===== config.mk =====
export PLATFORM = ihp-sg13g2
export DESIGN_NAME = char_vertical_ctrl
export DESIGN_NICKNAME = d
export VERILOG_FILES = /design/src/rtl/char_vertical_ctrl.sv
export SDC_FILE = /design/constraint.sdc
export NUM_CORES = 1
export LEC_CHECK = 0
export BUFFER_PORTS_ARGS = -buffer_cell sg13g2_buf_4
export CAP_MARGIN = 20
export CORE_AREA = 18 18 107 145
export DETAILED_ROUTE_END_ITERATION = 6
export DIE_AREA = 0 0 125 163
export PLACE_DENSITY = 0.78
export RECOVER_POWER = 100
export SLEW_MARGIN = 20
export SYNTH_ARGS = -nofsm -noshare
export SYNTH_HDL_FRONTEND = slang
export SYNTH_SLANG_ARGS = --single-unit

===== constraint.sdc =====
create_clock -name sys_clk -period 3.1 [get_ports sys_clk]
set_clock_uncertainty 0.15 [all_clocks]
set_input_delay 0.31 -clock sys_clk [delete_from_list [all_inputs] [get_ports sys_clk]]
set_output_delay 0.31 -clock sys_clk [all_outputs]
set_load 0.02 [all_outputs]

===== src/rtl/char_vertical_ctrl.sv =====
// char_vertical_ctrl: vertical motion of the player character.
// Latches spring contact and jump-button requests while grounded and integrates
// velocity and gravity once per physics tick, producing the absolute char_Y.
// Optional feature macro: VARIABLE_JUMP_EN. When it is defined, releasing the
// button early during a button jump caps the upward speed at JUMP_CUT_V.
module char_vertical_ctrl #(
    parameter logic [8:0]  CHAR_SIZE = 9'd16,
    parameter logic [8:0]  START_Y   = 9'd100,
    parameter logic [19:0] TICK_DIV  = 20'd833333,
    parameter logic [5:0]  JUMP_V    = 6'd6,
    parameter logic [5:0]  SPRING_V  = 6'd10,
    parameter logic [5:0]  GRAVITY   = 6'd1,
    parameter logic [5:0]  MAX_FALL  = 6'd8
`ifdef VARIABLE_JUMP_EN
    ,
    parameter logic [5:0]  JUMP_CUT_V = 6'd2
`endif
) (
    input  logic       sys_clk,
    input  logic       sys_rst_n,
    input  logic       btn_jump,
    input  logic       spring_jump,
    input  logic [8:0] floor_Y,
    output logic [8:0] char_Y,
    output logic [5:0] vel_Y,
    output logic       airborne,
    output logic       landed
);

    typedef enum logic [1:0] {
        ST_GROUND = 2'd0,
        ST_RISE   = 2'd1,
        ST_FALL   = 2'd2
    } state_t;

    state_t      r_state;
    logic [19:0] r_tick_cnt;
    logic        r_btn_d;
    logic        r_btn_pend;
    logic        r_spring_pend;
    logic [8:0]  r_char_y;
    logic [5:0]  r_vel_y;
    logic        r_airborne;
    logic        r_landed;
`ifdef VARIABLE_JUMP_EN
    logic        r_from_btn;
`endif

    logic        w_tick;
    logic        w_btn_rise;
    logic [5:0]  w_vel_eff;
    logic [9:0]  w_next;
    logic [5:0]  w_vel_inc;
    logic [5:0]  w_fall_vel;
    logic [8:0]  w_land_y;
    logic        w_above_floor;
    logic        w_hit_floor;

    assign w_tick     = (r_tick_cnt == (TICK_DIV - 20'd1));
    assign w_btn_rise = btn_jump & ~r_btn_d;

    // Physics tick divider: one tick cycle every TICK_DIV clocks
    always_ff @(posedge sys_clk) begin
        if (!sys_rst_n) begin
            r_tick_cnt <= '0;
        end else if (w_tick) begin
            r_tick_cnt <= '0;
        end else begin
            r_tick_cnt <= r_tick_cnt + 20'd1;
        end
    end

    // Request latches: only armed while grounded, always cleared by a tick
    always_ff @(posedge sys_clk) begin
        if (!sys_rst_n) begin
            r_btn_d       <= 1'b0;
            r_btn_pend    <= 1'b0;
            r_spring_pend <= 1'b0;
        end else begin
            r_btn_d <= btn_jump;
            if (w_tick || (r_state != ST_GROUND)) begin
                r_btn_pend    <= 1'b0;
                r_spring_pend <= 1'b0;
            end else begin
                if (w_btn_rise)  r_btn_pend    <= 1'b1;
                if (spring_jump) r_spring_pend <= 1'b1;
            end
        end
    end

    // Effective velocity for this tick (early-release cut when enabled)
    always_comb begin
        w_vel_eff = r_vel_y;
`ifdef VARIABLE_JUMP_EN
        if ((r_state == ST_RISE) && r_from_btn && !btn_jump &&
            ($signed(r_vel_y) < $signed(6'd0 - JUMP_CUT_V))) begin
            w_vel_eff = 6'd0 - JUMP_CUT_V;
        end
`endif
    end

    // Position/velocity arithmetic shared by the motion states
    assign w_next        = {1'b0, r_char_y} + {{4{w_vel_eff[5]}}, w_vel_eff};
    assign w_vel_inc     = w_vel_eff + GRAVITY;
    assign w_fall_vel    = ($signed(w_vel_inc) > $signed(MAX_FALL)) ? MAX_FALL : w_vel_inc;
    assign w_land_y      = floor_Y - CHAR_SIZE;
    assign w_above_floor = (({2'b0, r_char_y} + {2'b0, CHAR_SIZE}) < {2'b0, floor_Y});
    assign w_hit_floor   = (({1'b0, w_next} + {2'b0, CHAR_SIZE}) >= {2'b0, floor_Y});

    // Motion FSM: all state and outputs update on tick cycles only
    always_ff @(posedge sys_clk) begin
        if (!sys_rst_n) begin
            r_state    <= ST_FALL;
            r_char_y   <= START_Y;
            r_vel_y    <= '0;
            r_airborne <= 1'b1;
            r_landed   <= 1'b0;
`ifdef VARIABLE_JUMP_EN
            r_from_btn <= 1'b0;
`endif
        end else begin
            r_landed <= 1'b0;
            if (w_tick) begin
                case (r_state)
                    ST_GROUND: begin
                        if (r_spring_pend) begin
                            r_vel_y    <= 6'd0 - SPRING_V;
                            r_state    <= ST_RISE;
                            r_airborne <= 1'b1;
`ifdef VARIABLE_JUMP_EN
                            r_from_btn <= 1'b0;
`endif
                        end else if (r_btn_pend) begin
                            r_vel_y    <= 6'd0 - JUMP_V;
                            r_state    <= ST_RISE;
                            r_airborne <= 1'b1;
`ifdef VARIABLE_JUMP_EN
                            r_from_btn <= 1'b1;
`endif
                        end else if (w_above_floor) begin
                            r_vel_y    <= '0;
                            r_state    <= ST_FALL;
                            r_airborne <= 1'b1;
                        end else begin
                            r_char_y <= w_land_y;
                        end
                    end
                    ST_RISE: begin
                        if (w_next[9]) begin
                            r_char_y <= '0;
                            r_vel_y  <= '0;
                            r_state  <= ST_FALL;
                        end else begin
                            r_char_y <= w_next[8:0];
                            r_vel_y  <= w_vel_inc;
                            if (!w_vel_inc[5]) r_state <= ST_FALL;
                        end
                    end
                    ST_FALL: begin
                        if (w_hit_floor) begin
                            r_char_y   <= w_land_y;
                            r_vel_y    <= '0;
                            r_state    <= ST_GROUND;
                            r_airborne <= 1'b0;
                            r_landed   <= 1'b1;
                        end else begin
                            r_char_y <= w_next[8:0];
                            r_vel_y  <= w_fall_vel;
                        end
                    end
                    default: begin
                        r_state    <= ST_FALL;
                        r_airborne <= 1'b1;
                    end
                endcase
            end
        end
    end

    assign char_Y   = r_char_y;
    assign vel_Y    = r_vel_y;
    assign airborne = r_airborne;
    assign landed   = r_landed;

endmodule


==> summary.txt, run 1 <==
Synthesis
  • Xor/xnor cell area share of the yosys netlist: 0.0809
  • Mapped Cells: 521
  • Seq/Total Area, Yosys: 0.310
  • Top_reg_cell synth: dfrbpq_1
  • Synthesized area: between 6000 and 7000 sq um
  • Post-synthesis mux area share: 0.00547
  • Syn Area/Cell: 12.7 sq um
  • Top post-synthesis cells by area: dfrbpq_1 (31%), nor2_1 (6.8%), o21ai_1 (5.3%)
  • Compound-cell area share of the yosys netlist: 0.184
  • Simple-gate share of the synthesized area: 0.340
  • Netlist cell types: 35
  • Yosys top cell by area: dfrbpq_1
  • Main combinational cell family by area after synthesis: simple AND/OR/NAND/NOR gates
  • Synth warnings: 1
  • Synth Register Bits: 42
  • Synth top area share: 0.310

Min path
  • HP Class: in2reg
  • Hold_sp: btn_jump
  • Worst Hold End: r_btn_d
  • Worst hold stages: 2

GRT
  • First-pass GRT wire length: about 23000 microns
  • GRT Total Usage: 0.0996
  • Vias in the first global route: 3744
  • Largest net degree at the start of global routing: 9
  • Congestion Overflow GR: 0
  • Initial antenna violation count: 0

Cells and area
  • Ant diodes: 0
  • P&R area growth vs syn: 8.58%
  • Share of post-route cells with drive strength above 1: 0.0455
  • Nets: approximately 600

Power and ir drop
  • NetSw: approximately 0.18 mW
  • P_int: 0.864 mW
  • Gate power share: 0.065
  • Max rail drop VDD: 2770 uV
  • Power Dens Cells: ~140 nW/um^2
  • Sw frac: 0.169
  • Leak pwr: 256 nW
  • Clock power frac: 0.234
  • Reg power frac: 0.701

Drt
  • Routed Metal2 length: 7730 microns
  • Via count: 3895
  • WL/cell: 24.0 microns
  • Post-route ant nets: 0
  • Initial DRC Count: 296
  • Pre-antenna DRT Iters: 5
  • Vias per cell: around 6.6
  • Metal3 wire len: 5040 microns
  • DRC viols: 0
  • WL Metal4: 1440 microns
  • WL final: about 14000 microns

Timing
  • TNS Setup: 0 ns
  • Hold Slack: roughly 0.091 ns
  • Max-fanout violation count: 0
  • Worst rel slew slack: 0.854
  • Worst-Margin Slew: 0.367 ns
  • Final Cycle Share: 0.904
  • RSZ-0062 raised after global routing: no
  • Final setup violating endpoints: 0
  • Fin. Hold Viols: 0
  • Final min period: 2.80 ns
  • Final slew viol count: 0
  • Max Freq: 357 MHz

Clock tree
  • Clock Path Buffers: 2
  • Post-CTS setup buffer count: 0
  • H-tree levels: 3
  • Root Buffer: buf_4
  • Worst-Skew Late Latency: 0.23 ns
  • CTS Hold Buffers Added: 0
  • Total CTS buffers: 9
  • CTS clk-pin slew, worst paths: 0.04 ns
  • Post-CTS sizing: 0
  • CTS Sinks: 42
  • CTS tree: built

Critical path
  • Crit. End Element: register
  • Startpoint types: register
  • CP Class: reg2reg
  • Reg2Reg Depth: 14
  • Crit-path max FO: 7
  • Crit path DAT: about 2.8 ns
  • FF-to-FF End: char_Y[6]
  • RR Startpoint: char_Y[1]
  • WP data required: 3.05 ns
  • R2R setup slack: 0.30 ns

Floorplan
  • Site row count: 33
  • Core ar.: between 10000 and 15000 sq um
  • Die area: approximately 20000 sq um
  • Tap Count: 0
  • Die Y-Extent: between 150 and 200 microns
  • I/O pin cnt: 30
  • Die X: 125 microns
  • Initial Util: 0.602

Placed design
  • Final GP Congestion: 0.495
  • Port Buf Inserts: 29
  • Detailed Place HPWL: 11700 microns

Flow run
  • Max Cap Viol: 0

Run status
  • Status: complete, no violations
==> flip-flops by register name, indices dropped and copies added (netlist names) <==
signal / flops
r_spring_pend: 1
r_btn_d: 1
r_state: 2
airborne: 1
vel_Y: 6
r_btn_pend: 1
r_tick_cnt: 20
landed: 1
char_Y: 9
==> area by class of cell <==
cell class	count	area [sq um]
Sequential cell	42	2060
Clock buffer	9	131
Multi-Input combinational cell	412	4050
Inverter	27	147
Timing Repair Buffer	55	486
Tie cell	42	305
Clock inverter	6	32.7
Fill cell	626	3810
==> stage by stage <==
step | total power, mW | utilization | cell area [sq um] | setup slack, ns | cells
global route | 1.08 | 0.654 | 7210 | 0.0926 | 593
detailed placement | 0.804 | 0.651 | 7170 | 0.414 | 578
finish | 1.04 | 0.654 | 7210 | 0.297 | 593
floorplan | 0.782 | - | 6930 | 0.837 | 562
global placement | 0.803 | 0.651 | 7170 | 0.471 | 578
CTS | 1.05 | 0.666 | 7340 | 0.397 | 593
==> how the worst max path moves through the flow <==
| stage | depth (start not counted) | slack [ns] | start | endpoint |
|---|---|---|---|---|
| floorplan | 14 | 0.84 | vel_Y[0] | char_Y[2] |
| global placement | 13 | 0.47 | vel_Y[4] | char_Y[6] |
| detailed placement | 14 | 0.41 | char_Y[1] | char_Y[6] |
| CTS | 14 | 0.40 | char_Y[1] | char_Y[6] |
| global route | 13 | 0.09 | vel_Y[4] | char_Y[6] |
| finish | 14 | 0.30 | char_Y[1] | char_Y[6] |
==> critical path, cell delays in order, from the launching register on <==
cell and delay, ns:
dfrbpq_1 0.21, buf_1 0.15, nor2b_1 0.12, nor3_1 0.05, a221oi_1 0.21, a21o_1 0.16
nand4_1 0.19, nand3_1 0.09, nand4_1 0.21, a221oi_1 0.29, nand3_1 0.18, a21oi_1 0.22
buf_1 0.20, a221oi_1 0.13, a21oi_1 0.10
==> kinds of logic after synthesis <==
| group | after synthesis |
|---|---|
| xor gates and xnor gates | 37 |
| muxes | 2 |
| AOI/OAI and AO/OA | 116 |
| DFF | 42 |
| buffers and inverters | 66 |
| and+or+nand+nor | 257 |
| other | 1 |
==> cells in the final DEF, fill, tap and decap left out, types with 23 or more instances in the layout <==
cell type   n
nand2_1    44
o21ai_1    39
tiehi      42
nor2_1     62
and2_1     23
xnor2_1    24
a21oi_1    35
inv_1      33
buf_1      43
nand3_1    29
dfrbpq_1   42
==> cell usage after synthesis (all sizes together) (18+ instances only) <==
cell type  instances
and2              23
o21ai             39
inv               27
nand3             29
a21oi             36
buf               39
xnor2             24
nor2              64
nand2             44
dfrbpq            42
a221oi            18
nor3              22
==> power by group through the flow <==
stage | clock (mW) | combinational, mW | sequential, mW
floorplan | 0 | 0.0459 | 0.736
global placement | 0 | 0.0649 | 0.738
detailed placement | 0 | 0.0659 | 0.738
CTS | 0.253 | 0.0663 | 0.728
global route | 0.273 | 0.0758 | 0.727
finish | 0.243 | 0.0677 | 0.728
==> routing by layer <==
layer / share of wire / up-vias / GRT usage
Metal5: 0 / - / 0
Metal4: 0.10 / 0 / 0.0147
Metal3: 0.35 / 202 / 0.121
Metal2: 0.54 / 1750 / 0.287
Metal1: - / 1943 / -
Note: power is estimated with default switching activity, not from simulation.
==> run 2, diff against run 1 <==
PLACE_DENSITY = 0.9   (was 0.78)
==> summary.txt, run 2 (synthesized netlist as in run 1, its figures left out) <==
Run status
  • Status: complete, no violations

Critical path
  • RR Startpoint: char_Y[4]
  • Setup crit start: char_Y[4]
  • WP data required: just over 3 ns
  • Worst-path cell chain: nor2_1 -> nor3_1 -> a21o_1 -> nor4_1 -> a221oi_1 -> nor3_1 -> xnor2_1 -> nand2_1 -> and4_1 -> nor2_1 -> a21oi_1 -> o21ai_1
  • Startpoint types: register
  • Crit path max-delay cell type: nor2_1
  • Reg2Reg Depth: 12
  • Crit. End Element: register
  • Worst setup path end: vel_Y[5]
  • Crit path DAT: 2.74 ns
  • Crit-path max FO: 8
  • FF-to-FF End: vel_Y[5]
  • CP Class: reg2reg
  • R2R setup slack: 0.31 ns
  • CP max stage delay: 0.33 ns

Clock tree
  • Total CTS buffers: 9
  • CTS Hold Buffers Added: 0
  • CTS Sinks: 42
  • CTS clk-pin slew, worst paths: about 0.05 ns
  • H-tree levels: 3
  • Post-CTS setup buffer count: 0
  • Worst-Skew Late Latency: about 0.23 ns
  • Root Buffer: buf_4
  • Post-CTS sizing: 0
  • CTS tree: built
  • Clock Path Buffers: 2

Cells and area
  • P&R area growth vs syn: 8.72%
  • Nets: 604
  • Area of the multi-input gates: 4050 sq um
  • Most flop-heavy register: r_tick_cnt
  • Post-route insts no fill: between 500 and 600
  • Most frequent cells in the layout: nor2_1 (63), buf_1 (46), nand2_1 (44), dfrbpq_1 (42), tiehi (42)
  • Max reg flops: 20
  • Ant diodes: 0
  • Sequential cell area: 2060 sq um
  • Final Cell Area: slightly above 7000 sq um
  • Share of post-route cells with drive strength above 1: 0.0454
  • Fill cell count: 579
  • Commonest non-fill, non-tap cell in the layout: nor2_1

Floorplan
  • Site row count: 33
  • Die X: approximately 130 microns
  • Initial Util: 0.602
  • Core ar.: 11000 sq um
  • Tap Count: 0
  • Die Y-Extent: 163 microns
  • Die area: 20400 sq um
  • I/O pin cnt: 30

GRT
  • Largest net degree at the start of global routing: 9
  • Vias in the first global route: 3637
  • Congestion Overflow GR: 0
  • GRT Total Usage: 0.0967
  • First-pass GRT wire length: 22600 microns
  • Initial antenna violation count: 0

Timing
  • Fin. Hold Viols: 0
  • Max-fanout violation count: 0
  • RSZ-0062 raised after global routing: no
  • Final slew viol count: 0
  • Hold Slack: roughly 0.090 ns
  • Worst rel slew slack: 0.845
  • Final setup violating endpoints: 0
  • Final min period: 2.79 ns
  • Max Freq: 358 MHz
  • Worst-Margin Slew: between 0.3 and 0.4 ns
  • Final Cycle Share: 0.901
  • TNS Setup: 0 ns
  • Final WS setup: 0.306 ns

Placed design
  • Placed instance area: approximately 7000 sq um
  • DP Cell Count: 579
  • Port Buf Inserts: 29
  • Final GP Congestion: about 0.5
  • Place WS: 0.301 ns
  • Detailed Place HPWL: 11400 microns

Drt
  • WL final: approximately 14000 microns
  • WL/cell: roughly 24 microns
  • Pre-antenna DRT Iters: 5
  • WL Metal4: about 1700 microns
  • Post-route ant nets: 0
  • Via count: 4033
  • Initial DRC Count: between 500 and 600
  • Metal3 wire len: between 4000 and 5000 microns
  • Routed Metal2 length: 7600 microns
  • DRC viols: 0
  • Vias per cell: 6.78

Min path
  • HP Class: in2reg
  • Worst hold stages: 2

Flow run
  • Max Cap Viol: 0

Power and ir drop
  • Power Dens Cells: 144 nW/um^2
  • Leak pwr: 267 nW
  • Max rail drop VDD: 1610 uV
-- run 2: cell type report --
| class | instances | share of cell area |
|---|---|---|
| tie cells | 42 | 0.0422 |
| flip-flops and latches | 42 | 0.285 |
| multi-input cells | 412 | 0.561 |
| clock inverters | 6 | 0.00453 |
| repair buffers | 57 | 0.0684 |
| inverters | 27 | 0.0204 |
| clock buffers | 9 | 0.0181 |
-- run 2: report_power, final --
group / total, mW / internal (mW) / switching (mW)
sequential: 0.728 / 0.725 / 0.00303
clock: 0.246 / 0.113 / 0.133
combinational: 0.0684 / 0.0256 / 0.0428
total: 1.04 / 0.863 / 0.179
-- run 2: metal layers --
metal / global-route usage / vias to the layer above / share of wire
Metal1: - / 1948 / -
Metal4: 0.00560 / 6 / 0.12
Metal3: 0.111 / 288 / 0.34
Metal2: 0.296 / 1791 / 0.54
Metal5: 0 / - / 0.00086
-- run 2: worst min path at each step --
stage	start	endpoint	slack [ns]
2_1_floorplan	r_btn_pend	r_btn_pend	0.12
3_3_place_gp	r_btn_pend	r_btn_pend	0.15
3_5_place_dp	r_btn_pend	r_btn_pend	0.16
4_1_cts	btn_jump	r_btn_d	0.08
5_1_grt	btn_jump	r_btn_d	0.06
6_report	btn_jump	r_btn_d	0.09
-- run 2: stage by stage --
step	util	total power, mW
floorplan	-	0.782
global placement	0.652	0.802
detailed placement	0.652	0.804
CTS	0.667	1.04
global route	0.655	1.08
finish	0.655	1.04
-- run 2: critical path, delay by kind of cell (launching register included) --
kind,cells,cell delay [ns]
and+or+nand+nor,7,1.49
AOI/OAI and AO/OA,4,0.59
xor gates and xnor gates,1,0.17
DFF,1,0.26
==> run 3, diff against run 2 <==
CORE_AREA = 18 18 112 138   (was 18 18 107 145)
DIE_AREA = 0 0 130 156   (was 0 0 125 163)
==> summary.txt, run 3 (synthesized netlist as in run 1, its figures left out) <==
Run status
  • Status: complete, no violations

Timing
  • Final slew viol count: 0
  • Worst-Margin Slew: ~0.39 ns
  • Max-fanout violation count: 0
  • Max Freq: 354 MHz
  • Final Cycle Share: 0.912
  • Fin. Hold Viols: 0
  • Final WS setup: 0.273 ns
  • Final min period: 2.83 ns
  • Worst rel slew slack: 0.846
  • RSZ-0062 raised after global routing: no
  • Final setup violating endpoints: 0
  • TNS Setup: 0 ns

Clock tree
  • CTS tree: built
  • CTS clk-pin slew, worst paths: 0.04 ns
  • Root Buffer: buf_4
  • H-tree levels: 3
  • CTS Hold Buffers Added: 0
  • Total CTS buffers: 9
  • Worst-Skew Late Latency: 0.23 ns
  • Clock Path Buffers: 2
  • CTS Sinks: 42
  • Post-CTS setup buffer count: 0
  • Post-CTS sizing: 0

Critical path
  • Crit path DAT: 2.77 ns
  • Family with the most delay on the worst path: compound AO/OA/AOI/OAI gates
  • CP max stage delay: 0.33 ns
  • CP Buf/Inv Count: 2
  • WP data required: 3.05 ns
  • FF-to-FF End: char_Y[0]
  • Worst-path cell chain: buf_1 -> nor2b_1 -> nor3_1 -> a221oi_1 -> a21o_1 -> nand4_1 -> nand3_1 -> nand4_1 -> a221oi_1 -> nand3_1 -> a21oi_2 -> buf_1 -> a22oi_1 -> o21ai_1
  • R2R setup slack: 0.27 ns
  • Crit. End Element: register
  • RR Startpoint: char_Y[1]
  • CP Class: reg2reg
  • Crit path max-delay cell type: a221oi_1
  • Startpoint types: register
  • Reg2Reg Depth: 14
  • Crit-path max FO: 8
  • Levels on crit path: 14

Drt
  • Pre-antenna DRT Iters: 4
  • WL final: 13600 microns
  • Post-route ant nets: 0
  • DRC viols: 0
  • Initial DRC Count: 392
  • Vias per cell: 6.65
  • WL/cell: 23.0 microns
  • Via count: 3941

Cells and area
  • Layout Utilization: 0.657
  • Most flop-heavy register: r_tick_cnt
  • Ant diodes: 0
  • Post-route insts no fill: 593
  • Nets: 602
  • Most frequent cells in the layout: nor2_1 (62), nand2_1 (44), buf_1 (44), dfrbpq_1 (42), tiehi (42)
  • P&R area growth vs syn: 8.56%
  • Commonest non-fill, non-tap cell in the layout: nor2_1
  • Share of post-route cells with drive strength above 1: 0.0472
  • Fill cell count: 587
  • Max reg flops: 20

GRT
  • Initial antenna violation count: 0
  • First-pass GRT wire length: 22300 microns
  • Vias in the first global route: roughly 3600
  • Largest net degree at the start of global routing: 9
  • Congestion Overflow GR: 0
  • GRT Total Usage: 0.0946

Power and ir drop
  • Total power draw: 1.03 mW
  • Power Dens Cells: 143 nW/um^2
  • Sw frac: 0.164
  • Max rail drop VDD: 1960 uV
  • Gate power share: 0.066
  • Leak pwr: 261 nW
  • Clock power frac: 0.229
  • P_int: ~0.86 mW
  • Reg power frac: 0.705
  • NetSw: ~0.17 mW

Floorplan
  • Tap Count: 0
  • Die area: 20300 sq um
  • Core ar.: 11000 sq um
  • Die Y-Extent: 156 microns
  • Site row count: 31
  • Initial Util: 0.605
  • I/O pin cnt: 30
  • Die X: about 130 microns

Min path
  • Worst hold stages: 2
  • HP Class: in2reg
  • Worst Hold End: r_btn_d
  • Hold_sp: btn_jump

Placed design
  • Port Buf Inserts: 29
  • DP Cell Count: 578
  • Detailed Place HPWL: 11200 microns
  • Place WS: 0.306 ns
  • Final GP Congestion: 0.470

Flow run
  • Max Cap Viol: 0
==> run 3: changes by cell type in the layout (fill, tap and decap cells not counted) <==
cell and delta:
nor2_2 +1, buf_1 -2, nor2_1 -1
==> run 3: metal layers <==
metal	share of wire	track usage	wire length [microns]
Metal2	0.54	0.283	7310
Metal5	0	0	0
Metal4	0.11	0.0107	1450
Metal3	0.36	0.113	4870
==> run 3: worst reg2reg max path: cells and delay by family, from the launching register on <==
| family | cells | stage delay [ns] |
|---|---|---|
| compound gates | 6 | 1.07 |
| buf+inv | 2 | 0.33 |
| flops | 1 | 0.24 |
| simple gates | 6 | 0.92 |
==> run 3: how the worst max path moves through the flow <==
stage              start         to  slack [ns]
6_report       char_Y[1]  char_Y[0]        0.27
5_1_grt        char_Y[1]  char_Y[0]        0.06
4_1_cts        char_Y[1]  char_Y[0]        0.28
3_5_place_dp   char_Y[1]  char_Y[0]        0.31
3_3_place_gp   char_Y[1]  char_Y[0]        0.43
2_1_floorplan   vel_Y[0]  char_Y[2]        0.84
==> run 3: final cells by class <==
cell class | instances | area (sq um) | share of cell area
multi-input cells | 412 | 4050 | 0.563
flip-flops and latches | 42 | 2060 | 0.286
repair buffers | 55 | 479 | 0.0665
tie cells | 42 | 305 | 0.0423
inverters | 27 | 147 | 0.0204
clock buffers | 9 | 131 | 0.0181
clock inverters | 6 | 32.7 | 0.00453
==> run 3: power by group through the flow <==
stage	registers [mW]	clock network, mW	logic (mW)
2_1_floorplan	0.736	0	0.0459
3_3_place_gp	0.738	0	0.0643
3_5_place_dp	0.738	0	0.0658
4_1_cts	0.728	0.242	0.0662
5_1_grt	0.728	0.263	0.0749
6_report	0.729	0.237	0.0677
==> run 3: through the flow <==
| step | cell area, sq um | hold WS (ns) |
|---|---|---|
| after CTS | 7340 | 0.0841 |
| after global routing | 7200 | 0.0697 |
| after detailed placement | 7170 | 0.152 |
| after global placement | 7170 | 0.157 |
| after floorplan | 6930 | 0.125 |
| final | 7200 | 0.0917 |
